[src/rtl/uart_rx_if.sv]
// Receive-side bus of the 8N1 UART receiver: recovered byte plus status pulses.
// master is the receiver that drives the bus; slave is the byte consumer.
interface uart_rx_if;
    logic [7:0] rx_data;
    logic       rx_valid;
    logic       rx_busy;
    logic       frame_err;

    modport master (
        output rx_data,
        output rx_valid,
        output rx_busy,
        output frame_err
    );

    modport slave (
        input rx_data,
        input rx_valid,
        input rx_busy,
        input frame_err
    );
endinterface

[src/rtl/uart_rx.sv]
// 8N1 UART receiver driven by an oversampled baud tick; 3-sample majority vote per bit,
// glitch-start rejection, framing-error pulse, one-cycle valid pulse per good byte.
module uart_rx #(
    parameter int unsigned OVERSAMPLE = 16
) (
    input  logic        clk,
    input  logic        rst_n,
    input  logic        baud_tick_os,
    input  logic        rx_line,
    uart_rx_if.master   bus
);

    localparam int unsigned CW = $clog2(OVERSAMPLE);
    localparam int unsigned M  = OVERSAMPLE / 2;

    localparam logic [CW-1:0] SAMPLE_A = CW'(M - 1);
    localparam logic [CW-1:0] SAMPLE_B = CW'(M);
    localparam logic [CW-1:0] SAMPLE_C = CW'(M + 1);
    localparam logic [CW-1:0] LAST_CNT = CW'(OVERSAMPLE - 1);

    localparam logic [1:0] ST_IDLE  = 2'd0;
    localparam logic [1:0] ST_START = 2'd1;
    localparam logic [1:0] ST_DATA  = 2'd2;
    localparam logic [1:0] ST_STOP  = 2'd3;

    logic          rx_meta;
    logic          rx_s;
    logic [1:0]    state;
    logic [CW-1:0] tick_cnt;
    logic [2:0]    bit_cnt;
    logic [7:0]    shift_reg;
    logic          samp_a;
    logic          samp_b;
    logic          majority;
    logic          commit;
    logic          wrap;

    logic [7:0]    rx_data;
    logic          rx_valid;
    logic          rx_busy;
    logic          frame_err;

    // Synchronizer resets to the idle line level so reset release never looks like a start edge.
    always_ff @(posedge clk or negedge rst_n) begin
        if (!rst_n) begin
            rx_meta <= 1'b1;
            rx_s    <= 1'b1;
        end else begin
            rx_meta <= rx_line;
            rx_s    <= rx_meta;
        end
    end

    // Third sample is taken live on the commit tick, so the vote uses rx_s directly.
    always_comb begin
        majority = (samp_a & samp_b) | (samp_a & rx_s) | (samp_b & rx_s);
        commit   = baud_tick_os && (tick_cnt == SAMPLE_C);
        wrap     = baud_tick_os && (tick_cnt == LAST_CNT);
    end

    always_ff @(posedge clk or negedge rst_n) begin
        if (!rst_n) begin
            state     <= ST_IDLE;
            tick_cnt  <= '0;
            bit_cnt   <= '0;
            shift_reg <= '0;
            samp_a    <= 1'b1;
            samp_b    <= 1'b1;
            rx_data   <= '0;
            rx_valid  <= 1'b0;
            rx_busy   <= 1'b0;
            frame_err <= 1'b0;
        end else begin
            rx_valid  <= 1'b0;
            frame_err <= 1'b0;

            if (baud_tick_os) begin
                if (state != ST_IDLE) begin
                    tick_cnt <= tick_cnt + 1'b1;
                    if (tick_cnt == SAMPLE_A)
                        samp_a <= rx_s;
                    if (tick_cnt == SAMPLE_B)
                        samp_b <= rx_s;
                end

                case (state)
                    ST_IDLE: begin
                        if (!rx_s) begin
                            state    <= ST_START;
                            tick_cnt <= '0;
                            rx_busy  <= 1'b1;
                        end
                    end

                    ST_START: begin
                        if (commit && majority) begin
                            state    <= ST_IDLE;
                            tick_cnt <= '0;
                            rx_busy  <= 1'b0;
                        end else if (wrap) begin
                            state   <= ST_DATA;
                            bit_cnt <= '0;
                        end
                    end

                    ST_DATA: begin
                        if (commit)
                            shift_reg <= {majority, shift_reg[7:1]};
                        if (wrap) begin
                            if (bit_cnt == 3'd7)
                                state <= ST_STOP;
                            else
                                bit_cnt <= bit_cnt + 3'd1;
                        end
                    end

                    // Return to IDLE at mid stop bit so a following start edge is caught early.
                    ST_STOP: begin
                        if (commit) begin
                            if (majority) begin
                                rx_data  <= shift_reg;
                                rx_valid <= 1'b1;
                            end else begin
                                frame_err <= 1'b1;
                            end
                            state    <= ST_IDLE;
                            tick_cnt <= '0;
                            rx_busy  <= 1'b0;
                        end
                    end

                    default: begin
                        state    <= ST_IDLE;
                        tick_cnt <= '0;
                        rx_busy  <= 1'b0;
                    end
                endcase
            end
        end
    end

    assign bus.rx_data   = rx_data;
    assign bus.rx_valid  = rx_valid;
    assign bus.rx_busy   = rx_busy;
    assign bus.frame_err = frame_err;

endmodule
[src/flat_wrapper.sv]
// flat-port wrapper written by rule: the top's interface ports become plain ports
module uart_rx_flat 
#(
    parameter int unsigned OVERSAMPLE = 16
)
  (clk, rst_n, baud_tick_os, rx_line, bus_rx_data, bus_rx_valid, bus_rx_busy, bus_frame_err);
  uart_rx_if bus_i ();
  input  logic clk;
  input  logic rst_n;
  input  logic baud_tick_os;
  input  logic rx_line;
  output wire logic [$bits(bus_i.rx_data)-1:0] bus_rx_data;
  output wire logic [$bits(bus_i.rx_valid)-1:0] bus_rx_valid;
  output wire logic [$bits(bus_i.rx_busy)-1:0] bus_rx_busy;
  output wire logic [$bits(bus_i.frame_err)-1:0] bus_frame_err;
  assign bus_rx_data = bus_i.rx_data;
  assign bus_rx_valid = bus_i.rx_valid;
  assign bus_rx_busy = bus_i.rx_busy;
  assign bus_frame_err = bus_i.frame_err;
  uart_rx #(.OVERSAMPLE(OVERSAMPLE)) u_core (.clk(clk), .rst_n(rst_n), .baud_tick_os(baud_tick_os), .rx_line(rx_line), .bus(bus_i));
endmodule
[config.mk]
export PLATFORM = asap7
export DESIGN_NAME = uart_rx_flat
export DESIGN_NICKNAME = d
export VERILOG_FILES = /design/src/rtl/uart_rx_if.sv /design/src/rtl/uart_rx.sv /design/src/flat_wrapper.sv
export SDC_FILE = /design/constraint.sdc
export NUM_CORES = 1
export LEC_CHECK = 0
export BUFFER_PORTS_ARGS = -buffer_cell BUFx2_ASAP7_75t_R
export CORE_ASPECT_RATIO = 0.7
export CORE_MARGIN = 1
export CORE_UTILIZATION = 40
export CORNER = WC
export CTS_BUF_LIST = BUFx8_ASAP7_75t_R
export DETAILED_ROUTE_END_ITERATION = 7
export GPL_TIMING_DRIVEN = 0
export SETUP_SLACK_MARGIN = 15.0
export SLEW_MARGIN = 20
export SYNTH_ARGS = -nofsm -noshare
export SYNTH_HDL_FRONTEND = slang
export SYNTH_SLANG_ARGS = --single-unit
[constraint.sdc]
# times in ps, capacitances in fF
create_clock -name clk -period 1000 [get_ports clk]
set_input_delay 50 -clock clk [delete_from_list [all_inputs] [get_ports clk]]
set_output_delay 50 -clock clk [all_outputs]
set_load 10 [all_outputs]
==> results.py, run 1 <==
metrics = {
    "finish": {
        "antenna_cells": 0,
        "syn2layout_area_growth_pct": 21.2,
        "multiInputGateArea_um2": 9.90,
        "finalInstanceArea_um2": 28.6,
        "instances_no_fill": 253,
        "drive_gt1_share_pct": 29.0,
        "register_area_um2": 12.1,
        "fillCellCount": 292,
        "fin_nets": 211,
    },
    "timing": {
        "fmax_mhz": 2410,
        "worst_slew_margin_rel_pct": 30.3,
        "finClkSkew_ps": 2.69,
        "finalSetupViolations": 0,
        "drv_slew": 0,
        "finalHoldViolCount": 0,
        "rsz0062_at_grt": "false",
        "min_period_ps": 414,
        "finalSetupTns_ps": 0,
        "fin_crit_sh_pct": 41.4,
        "tightestPinTransition_ps": 223,
    },
    "critical_path": {
        "cp_max_fo": 9,
        "reg2reg_slack_ps": 586,
        "cpMostUsedCell": "NAND2x1",
        "max_stage_delay_ps": 114,
        "critical_path_class": "flop to flop",
        "r2r_cells": 6,
        "critPathRequiredTime_ps": 1036,
        "r2r-start": "u_core.tick_cnt[1]$_DFFE_PN0P_",
        "arrival_ps": 450,
        "startpoint_type": "flop",
        "end_kind": "flop",
        "timing.rr.end": "u_core.shift_reg[7]$_DFFE_PN0P_",
        "slowest_stage": "DFFASRHQNx1",
        "crit_path_cell_trace": "NAND2x1, OR4x1, OR3x1, BUFx2, NAND2x1, OA21x2",
    },
    "clocking": {
        "path_clk_slew_ps": 20,
        "cts_tree": "built",
        "clk_latency_ps": 66,
        "clockBufferDepth": 2,
        "cts_root_buf": "BUFx8",
        "cts_made_buffers": 5,
        "cts_resized": 0,
        "h-tree-depth": 2,
        "cts_sinks": 32,
    },
    "drt": {
        "wl_per_cell_um": 1.49,
        "wirelength_um": 376,
        "first_pass_iters": 2,
        "via_per_inst": 6.01,
        "drc": 0,
        "drtIter0Drc": 45,
        "ant_nets": 0,
        "vias": 1521,
    },
    "synthesis": {
        "ys_ff_latch": 32,
        "ys_warn_count": 1,
        "syn_area_per_cell_um2": 0.153,
        "synth_top_cell_area_share_pct": 51.4,
        "synth.most_common_cell": "DFFASRHQNx1",
        "synth_top_flop_cell": "DFFASRHQNx1",
        "synth_common_cells": "32 x DFFASRHQNx1, 22 x INVx1, 17 x AOI21x1",
        "yosys.area.top_type": "DFFASRHQNx1",
        "netlist_area_um2": 23.6,
        "ys_types": 28,
        "async_flop_share_pct": 100,
        "syn_inst": 154,
        "synth.yosys.seq_area_share_pct": 51.4,
        "synth_area_leaders": "DFFASRHQNx1 51%, AOI21x1 8.4%, AND2x4 4.9%",
    },
    "placed_design": {
        "dp_cells": 245,
        "dpl-instance-area_um2": 27.3,
        "numPortBuffers": 14,
        "dp_hpwl_um": 271,
        "place_congestion": 0.560,
    },
    "power": {
        "power_density_nw_per_um2": 3530,
        "power_uw": 101,
        "peakVddDrop_mv": 1.16,
        "p_leak_nw": 302,
    },
    "global_route": {
        "grt_usage_pct": 5.42,
        "grt_max_degree": 33,
        "grt_pass1_wl_um": 636,
        "grt_overflow": 0,
        "grt_pass1_vias": 1391,
    },
    "floorplanning": {
        "rows": 23,
        "die_width_um": 11.2,
        "io_pins": 15,
        "die_h_um": 8.43,
        "die_area_um2": 94.3,
        "coreArea_um2": 56.7,
        "start_util_pct": 41.7,
    },
    "hold_path": {
        "hp-class": "input port to flop",
        "worstHoldEndpoint": "u_core.rx_meta$_DFF_PN1_",
        "min_path_cells": 2,
        "min_from": "rx_line",
    },
    "status": {
        "status": "completed",
    },
    "job": {
        "drv_cap": 0,
    },
}
==> kinds of logic after synthesis <==
logic type               after synthesis  share of synthesized area (%)
AO/OA/AOI/OAI                         37                           17.7
XOR/XNOR                               3                           2.10
adder cells (fa/ha/maj)                1                          0.556
buffers and inverters                 29                           6.54
flip-flops                            32                           51.4
other                                  1                          0.185
AND/OR/NAND/NOR                       51                           21.6
==> placed cells by master, fill, tap and decap left out <==
cell / count
XNOR2x2: 2
INVx4: 1
OAI21x1: 5
AOI21x1: 17
AO21x1: 5
AND4x1: 2
OR4x1: 4
OA21x2: 6
BUFx8: 7
AO32x1: 1
AND2x2: 10
OR3x1: 4
AND2x4: 8
TIEHIx1: 32
DFFASRHQNx1: 32
NAND2x1: 6
NOR2x1: 6
AND3x1: 5
INVx2: 1
OR5x1: 3
XNOR2x1: 1
BUFx6f: 1
MAJx2: 1
OA22x2: 1
BUFx2: 19
AO221x1: 1
INVx1: 22
OAI22x1: 1
OR2x2: 3
==> power by group <==
group	switching [mW]	total, mW	internal [mW]	leakage, nW
sequential	0.00593	0.0398	0.0338	85.5
clock	0.00987	0.0284	0.0185	23.1
combinational	0.0178	0.0328	0.0148	194
==> critical path: cells and delay by family, from the launching register on <==
family,cells,cell delay [ps]
and+or+nand+nor,4,181
DFF,1,114
AOI/OAI and AO/OA,1,34
buffers and inverters,1,52
==> worst max-delay path by stage <==
| stage | slack (ps) | end | from | cells after the start |
|---|---|---|---|---|
| after floorplan | 612 | u_core.bus.rx_data[1]$_DFFE_PN0P_ | u_core.tick_cnt[2]$_DFFE_PN0P_ | 6 |
| after global placement | 594 | u_core.shift_reg[7]$_DFFE_PN0P_ | u_core.tick_cnt[2]$_DFFE_PN0P_ | 6 |
| after detailed placement | 590 | u_core.shift_reg[7]$_DFFE_PN0P_ | u_core.tick_cnt[1]$_DFFE_PN0P_ | 6 |
| after CTS | 586 | u_core.shift_reg[7]$_DFFE_PN0P_ | u_core.tick_cnt[1]$_DFFE_PN0P_ | 6 |
| after global routing | 573 | u_core.shift_reg[7]$_DFFE_PN0P_ | u_core.tick_cnt[1]$_DFFE_PN0P_ | 6 |
| final | 586 | u_core.shift_reg[7]$_DFFE_PN0P_ | u_core.tick_cnt[1]$_DFFE_PN0P_ | 6 |
==> repair_timing <==
action,CTS,global route
hold buffers,1,0
hold endpoints to repair,1,0
setup buffers,0,0
==> area by class of cell <==
type                       count  area share, %
sequential                    32           42.4
clock buffer                   7           4.28
timing repair buffer          15           3.82
tie                           32           4.89
tap                           46           4.68
buffer                         5           1.53
inverter                      24           3.87
multi-input combinational     92           34.6
==> metal layers <==
metal  routed length (um)  global-route usage, %  share of wire [%]
M2                    152                   12.3                 40
M3                    184                   10.4                 49
M4                     29                   2.15                7.7
M5                     10                   1.77                2.7
M6                      0                      0                  0
M7                      0                      0                  0
==> per-stage QoR <==
step	setup slack, ps	hold slack [ps]	util [%]
floorplan	612	7.16	-
global placement	594	57.1	48.2
detailed placement	590	56.9	48.2
CTS	586	10.3	50.5
global route	573	9.58	50.5
finish	586	11.3	50.5
No activity file was read; power rests on OpenSTA's default activity.
==> run 2: changes to the inputs <==
- ABC_AREA: default -> 1
- clock period: 1000 -> 332 ps (I/O delays scaled with it)
==> results.py, run 2 <==
metrics = {
    "synthesis": {
        "yosys.area.top_type": "DFFASRHQNx1",
        "syn_area_per_cell_um2": 0.144,
        "synth_top_cell_area_share_pct": 48.7,
        "synth_top_flop_cell": "DFFASRHQNx1",
        "ys_warn_count": 1,
        "ys_types": 24,
        "synth.yosys.seq_area_share_pct": 48.7,
        "synth_area_leaders": "DFFASRHQNx1 49%, OAI21x1 9.8%, NAND2x1 6.0%",
        "async_flop_share_pct": 100,
        "synth.most_common_cell": "INVx1",
        "netlist_area_um2": 24.9,
        "synth_common_cells": "33 x INVx1, 32 x DFFASRHQNx1, 21 x OAI21x1",
        "syn_inst": 173,
        "ys_ff_latch": 32,
    },
    "finish": {
        "syn2layout_area_growth_pct": 32.9,
        "fillCellCount": 358,
        "drive_gt1_share_pct": 34.4,
        "fin_nets": 259,
        "finalInstanceArea_um2": 33.1,
        "antenna_cells": 0,
        "mostFrequentLayoutCells": "32 x BUFx2, 32 x DFFASRHQNx1, 32 x TIEHIx1, 31 x INVx1, 21 x OAI21x1",
        "finalCoreUtilization_pct": 54.4,
    },
    "global_route": {
        "grt_pass1_wl_um": 699,
        "grt_max_degree": 33,
        "grt_pass1_vias": 1587,
        "grt_overflow": 0,
        "grt_usage_pct": 5.43,
    },
    "power": {
        "peakVddDrop_mv": 3.96,
        "p_leak_nw": 351,
        "power_density_nw_per_um2": 14300,
    },
    "timing": {
        "finalSetupViolations": 25,
        "worst_slew_margin_rel_pct": 29.9,
        "rsz0062_at_grt": "true",
        "min_period_ps": 358,
        "tightestPinTransition_ps": 224,
        "setup_slack_ps": -26.2,
        "fmax_mhz": 2790,
        "finalHoldViolCount": 0,
        "drv_slew": 0,
        "finClkSkew_ps": 2.60,
        "fin_crit_sh_pct": 108,
    },
    "floorplanning": {
        "rows": 24,
        "coreArea_um2": 60.9,
        "io_pins": 15,
        "die_h_um": 8.60,
        "die_area_um2": 98.4,
        "start_util_pct": 40.9,
        "die_width_um": 11.4,
    },
    "critical_path": {
        "timing.rr.end": "u_core.samp_a$_DFFE_PN1P_",
        "cpMostUsedCell": "OAI21x1",
        "cp.depth": 7,
        "critPathTopFamily": "simple AND/OR/NAND/NOR gates",
        "critPathBufInv": 2,
        "slowest_stage": "DFFASRHQNx1",
        "crit_end": "u_core.samp_a$_DFFE_PN1P_",
        "reg2reg_slack_ps": -26,
        "max_stage_delay_ps": 119,
        "crit_path_cell_trace": "AND2x2, BUFx3, OR3x1, NOR2x1, INVx1, OAI21x1, OAI21x1",
        "r2r_cells": 7,
        "cp-startpoint": "u_core.state[0]$_DFFE_PN0P_",
        "startpoint_type": "flop",
        "end_kind": "flop",
        "arrival_ps": 416,
        "critPathRequiredTime_ps": 390,
        "cp_max_fo": 4,
        "r2r-start": "u_core.state[0]$_DFFE_PN0P_",
        "critical_path_class": "flop to flop",
    },
    "drt": {
        "wl_m3_um": 176,
        "wl_per_cell_um": 1.31,
        "drtIter0Drc": 14,
        "routedLengthm2_um": 183,
        "wirelength_um": 398,
        "top_layer_used": "M5",
        "drc": 0,
        "ant_nets": 0,
        "wl_m4_um": 28,
        "via_per_inst": 5.42,
        "first_pass_iters": 2,
        "vias": 1647,
    },
    "placed_design": {
        "place_congestion": 0.486,
        "dp_hpwl_um": 269,
        "numPortBuffers": 14,
        "dpl-instance-area_um2": 29.1,
    },
    "clocking": {
        "cts_root_buf": "BUFx8",
        "cts_made_buffers": 5,
        "path_clk_slew_ps": 21,
        "clk_latency_ps": 66,
        "h-tree-depth": 2,
        "cts_sinks": 32,
        "clockBufferDepth": 2,
        "cts_tree": "built",
    },
    "status": {
        "status": "finished, violations left",
        "violations": "setup timing",
    },
    "job": {
        "drv_cap": 0,
    },
    "hold_path": {
        "hp-class": "input port to flop",
    },
}
[run 2: changes by cell type after synthesis, sizes merged, moves of 3 or more]
cell	change
XNOR2	-3
AND2	-13
OAI21	+16
AO21	+6
BUF	-3
OR4	-4
OR2	-3
INV	+13
AOI21	-7
OR5	-3
NOR2	+10
NAND2	+13
[run 2: worst min-delay path by stage]
| stage | startpoint | depth (start not counted) | slack, ps | endpoint |
|---|---|---|---|---|
| 3_3_place_gp | rx_line | 1 | 23 | u_core.rx_meta$_DFF_PN1_ |
| 3_5_place_dp | rx_line | 1 | 24 | u_core.rx_meta$_DFF_PN1_ |
| 2_1_floorplan | rst_n | 0 | -26 | u_core.rx_meta$_DFF_PN1_ |
| 6_report | rx_line | 3 | 4 | u_core.rx_meta$_DFF_PN1_ |
| 5_1_grt | rx_line | 3 | 3 | u_core.rx_meta$_DFF_PN1_ |
| 4_1_cts | rx_line | 3 | 2 | u_core.rx_meta$_DFF_PN1_ |
[run 2: cell families (layout without fill, tap and decap cells)]
group / after synthesis / count (layout) / share of synthesized area [%]
compound gates: 47 / 47 / 20.7
flops: 32 / 32 / 48.7
xor+xnor: 2 / 2 / 1.29
buf+inv: 39 / 91 / 8.60
simple gates: 52 / 52 / 20.6
other cells: 1 / 32 / 0.176
[run 2: repair_timing]
item                                   CTS  global route
gates resized for setup                 12             3
cloned                                   1             0
hold buffers                             4             0
setup endpoints to repair               29            29
endpoints found under the hold margin   15             0
pin swaps                               13             7
setup buffers                           20             5
[run 2: where the power goes]
part           switching (mW)  total (mW)  internal (mW)
combinational           0.155       0.251         0.0960
clock                  0.0317      0.0807         0.0490
sequential             0.0229       0.143          0.120
[run 2: layout make-up]
type	instances	area (um^2)	share of cell area (%)
flip-flops and latches	32	12.1	36.6
multi-input cells	101	11.3	34.1
repair buffers	44	3.56	10.7
inverters	37	1.76	5.33
well taps	48	1.40	4.23
tie cells	32	1.40	4.23
clock buffers	6	1.05	3.17
plain buffers	2	0.408	1.23
clock inverters	2	0.117	0.352
[run 2: through the flow]
stage / TNS [ps] / cells / hold slack, ps / worst slack [ps] / total power [mW]
5_1_grt: -512 / 304 / 2.87 / -35.4 / 0.492
2_1_floorplan: -431 / 204 / -26.2 / -47.3 / 0.325
3_3_place_gp: -921 / 266 / 23.5 / -70.8 / 0.356
4_1_cts: -276 / 299 / 2.19 / -25.9 / 0.474
6_report: -265 / 304 / 3.69 / -26.2 / 0.475
3_5_place_dp: -912 / 266 / 23.6 / -70.2 / 0.356
[run 2: layer usage]
layer | up-vias | global-route usage [%]
M5 | 0 | 1.39
M6 | 0 | 0
M7 | - | 0
M4 | 13 | 2.05
M3 | 67 | 9.73
M2 | 899 | 13.4
M1 | 668 | -
[run 2: tightest hold or removal path, delay by kind of cell]
family | cells | cell delay, ps
buffers and inverters | 3 | 75
==> run 3: changes to the inputs <==
- CORE_UTILIZATION: 40 -> 39
- PLACE_DENSITY: default -> 0.62
==> results.py, run 3 (synthesis gave the netlist of run 2 again) <==
metrics = {
    "status": {
        "status": "finished, violations left",
        "violations": "setup timing",
    },
    "finish": {
        "fin_nets": 254,
        "fillCellCount": 327,
        "final_common_cell": "BUFx2",
        "mostFrequentLayoutCells": "34 x BUFx2, 32 x INVx1, 32 x DFFASRHQNx1, 32 x TIEHIx1, 21 x OAI21x1",
        "drive_gt1_share_pct": 32.4,
        "syn2layout_area_growth_pct": 30.1,
        "register_area_um2": 12.1,
        "finalCoreUtilization_pct": 52.6,
        "multiInputGateArea_um2": 11.3,
        "antenna_cells": 0,
        "finalInstanceArea_um2": 32.4,
    },
    "placed_design": {
        "numPortBuffers": 14,
        "place_congestion": 0.485,
        "place_ws_ps": -72.6,
        "dp_hpwl_um": 276,
        "dpl-instance-area_um2": 29.1,
    },
    "drt": {
        "via_per_inst": 5.53,
        "wirelength_um": 408,
        "drc": 0,
        "first_pass_iters": 2,
        "wl_per_cell_um": 1.37,
        "ant_nets": 0,
        "drtIter0Drc": 31,
        "vias": 1649,
    },
    "floorplanning": {
        "coreArea_um2": 61.6,
        "rows": 24,
        "io_pins": 15,
        "die_width_um": 11.6,
        "die_area_um2": 100,
        "die_h_um": 8.69,
        "start_util_pct": 40.5,
    },
    "global_route": {
        "grt_usage_pct": 5.42,
        "grt_pass1_wl_um": 690,
        "grt_pass1_vias": 1490,
        "grt_max_degree": 33,
        "grt_overflow": 0,
    },
    "timing": {
        "rsz0062_at_grt": "true",
        "finalHoldViolCount": 0,
        "worst_slew_margin_rel_pct": 26.9,
        "fin_crit_sh_pct": 110,
        "min_period_ps": 364,
        "fmax_mhz": 2750,
        "drv_slew": 0,
        "finalSetupViolations": 26,
        "setup_slack_ps": -31.6,
        "finClkSkew_ps": 3.36,
        "whs_ps": 3.69,
        "tightestPinTransition_ps": 234,
    },
    "clocking": {
        "clockBufferDepth": 2,
        "cts_tree": "built",
        "cts_root_buf": "BUFx8",
        "clk_latency_ps": 66,
        "cts_made_buffers": 5,
        "h-tree-depth": 2,
        "path_clk_slew_ps": 21,
        "cts_sinks": 32,
    },
    "critical_path": {
        "max_stage_delay_ps": 120,
        "slowest_stage": "DFFASRHQNx1",
        "cp_max_fo": 4,
        "critPathRequiredTime_ps": 372,
        "crit_path_cell_trace": "INVx3, NOR2x2, OAI21x1, NAND2x1, NOR2x1, OAI21x1, XOR2x2",
        "critPathBufInv": 1,
        "cpMostUsedCell": "OAI21x1",
        "critPathTopFamily": "flip-flops",
        "arrival_ps": 404,
        "end_kind": "flop",
        "critical_path_class": "flop to flop",
        "startpoint_type": "flop",
    },
    "hold_path": {
        "hp-class": "input port to flop",
    },
    "power": {
        "power_density_nw_per_um2": 14300,
        "p_leak_nw": 329,
        "peakVddDrop_mv": 4.70,
        "power_uw": 463,
    },
    "job": {
        "drv_cap": 0,
    },
}
## run 3: cell types whose count changed in the layout (fill, tap and decap cells not counted), sizes merged
| cell | before | now |
|---|---|---|
| BUF | 52 | 46 |
## run 3: where the power goes
| group | switching [mW] | internal, mW | total, mW |
|---|---|---|---|
| Clock | 0.0306 | 0.0410 | 0.0717 |
| Sequential | 0.0236 | 0.120 | 0.144 |
| Combinational | 0.154 | 0.0938 | 0.248 |
## run 3: through the flow
step / TNS [ps] / instances
2_1_floorplan: -431 / 204
3_3_place_gp: -955 / 266
3_5_place_dp: -969 / 266
4_1_cts: -359 / 295
5_1_grt: -747 / 298
6_report: -394 / 298
## run 3: routing by layer
| layer | share of wire (%) | GRT usage (%) | up-vias | wire length (um) |
|---|---|---|---|---|
| M1 | - | - | 657 | - |
| M2 | 46 | 13.6 | 923 | 186 |
| M3 | 45 | 9.23 | 59 | 184 |
| M4 | 7.4 | 2.49 | 10 | 30 |
| M5 | 1.5 | 1.38 | 0 | 6 |
| M6 | 0 | 0 | 0 | 0 |
| M7 | 0 | 0 | - | 0 |
## run 3: path summary, 6_finish.rpt
check	from	endpoint	slack (ps)	cells after the start
setup / recovery	u_core.state[0]$_DFFE_PN0P_	u_core.state[0]$_DFFE_PN0P_	-32	7
hold / removal	rx_line	u_core.rx_meta$_DFF_PN1_	4	3
setup reg to reg	u_core.state[0]$_DFFE_PN0P_	u_core.state[0]$_DFFE_PN0P_	-32	7
hold reg to reg	u_core.rx_meta$_DFF_PN1_	u_core.rx_s$_DFF_PN1_	69	1
max in group asynchronous	rst_n	u_core.samp_a$_DFFE_PN1P_	205	2
min in group asynchronous	rst_n	u_core.bit_cnt[0]$_DFFE_PN0P_	15	2
## run 3: worst reg2reg max path, delay by kind of cell (launching register included)
| family | cells | stage delay [ps] |
|---|---|---|
| compound gates | 2 | 48 |
| simple gates | 3 | 79 |
| xor+xnor | 1 | 53 |
| buf+inv | 1 | 38 |
| flops | 1 | 120 |
## run 3: timing repair
item / CTS / global route
pin swaps: 13 / 6
gates resized for setup: 12 / 0
gates cloned: 1 / 0
setup endpoints to repair: 29 / 29
setup buffers: 17 / 3
endpoints found under the hold margin: 7 / 0
hold buffers: 4 / 0
## run 3: layout make-up
type | count | share of cell area [%]
clock inverters | 2 | 0.315
multi-input cells | 101 | 34.9
plain buffers | 2 | 1.26
clock buffers | 5 | 2.70
flip-flops and latches | 32 | 37.4
repair buffers | 39 | 9.36
inverters | 37 | 5.44
tie cells | 32 | 4.32
well taps | 48 | 4.32
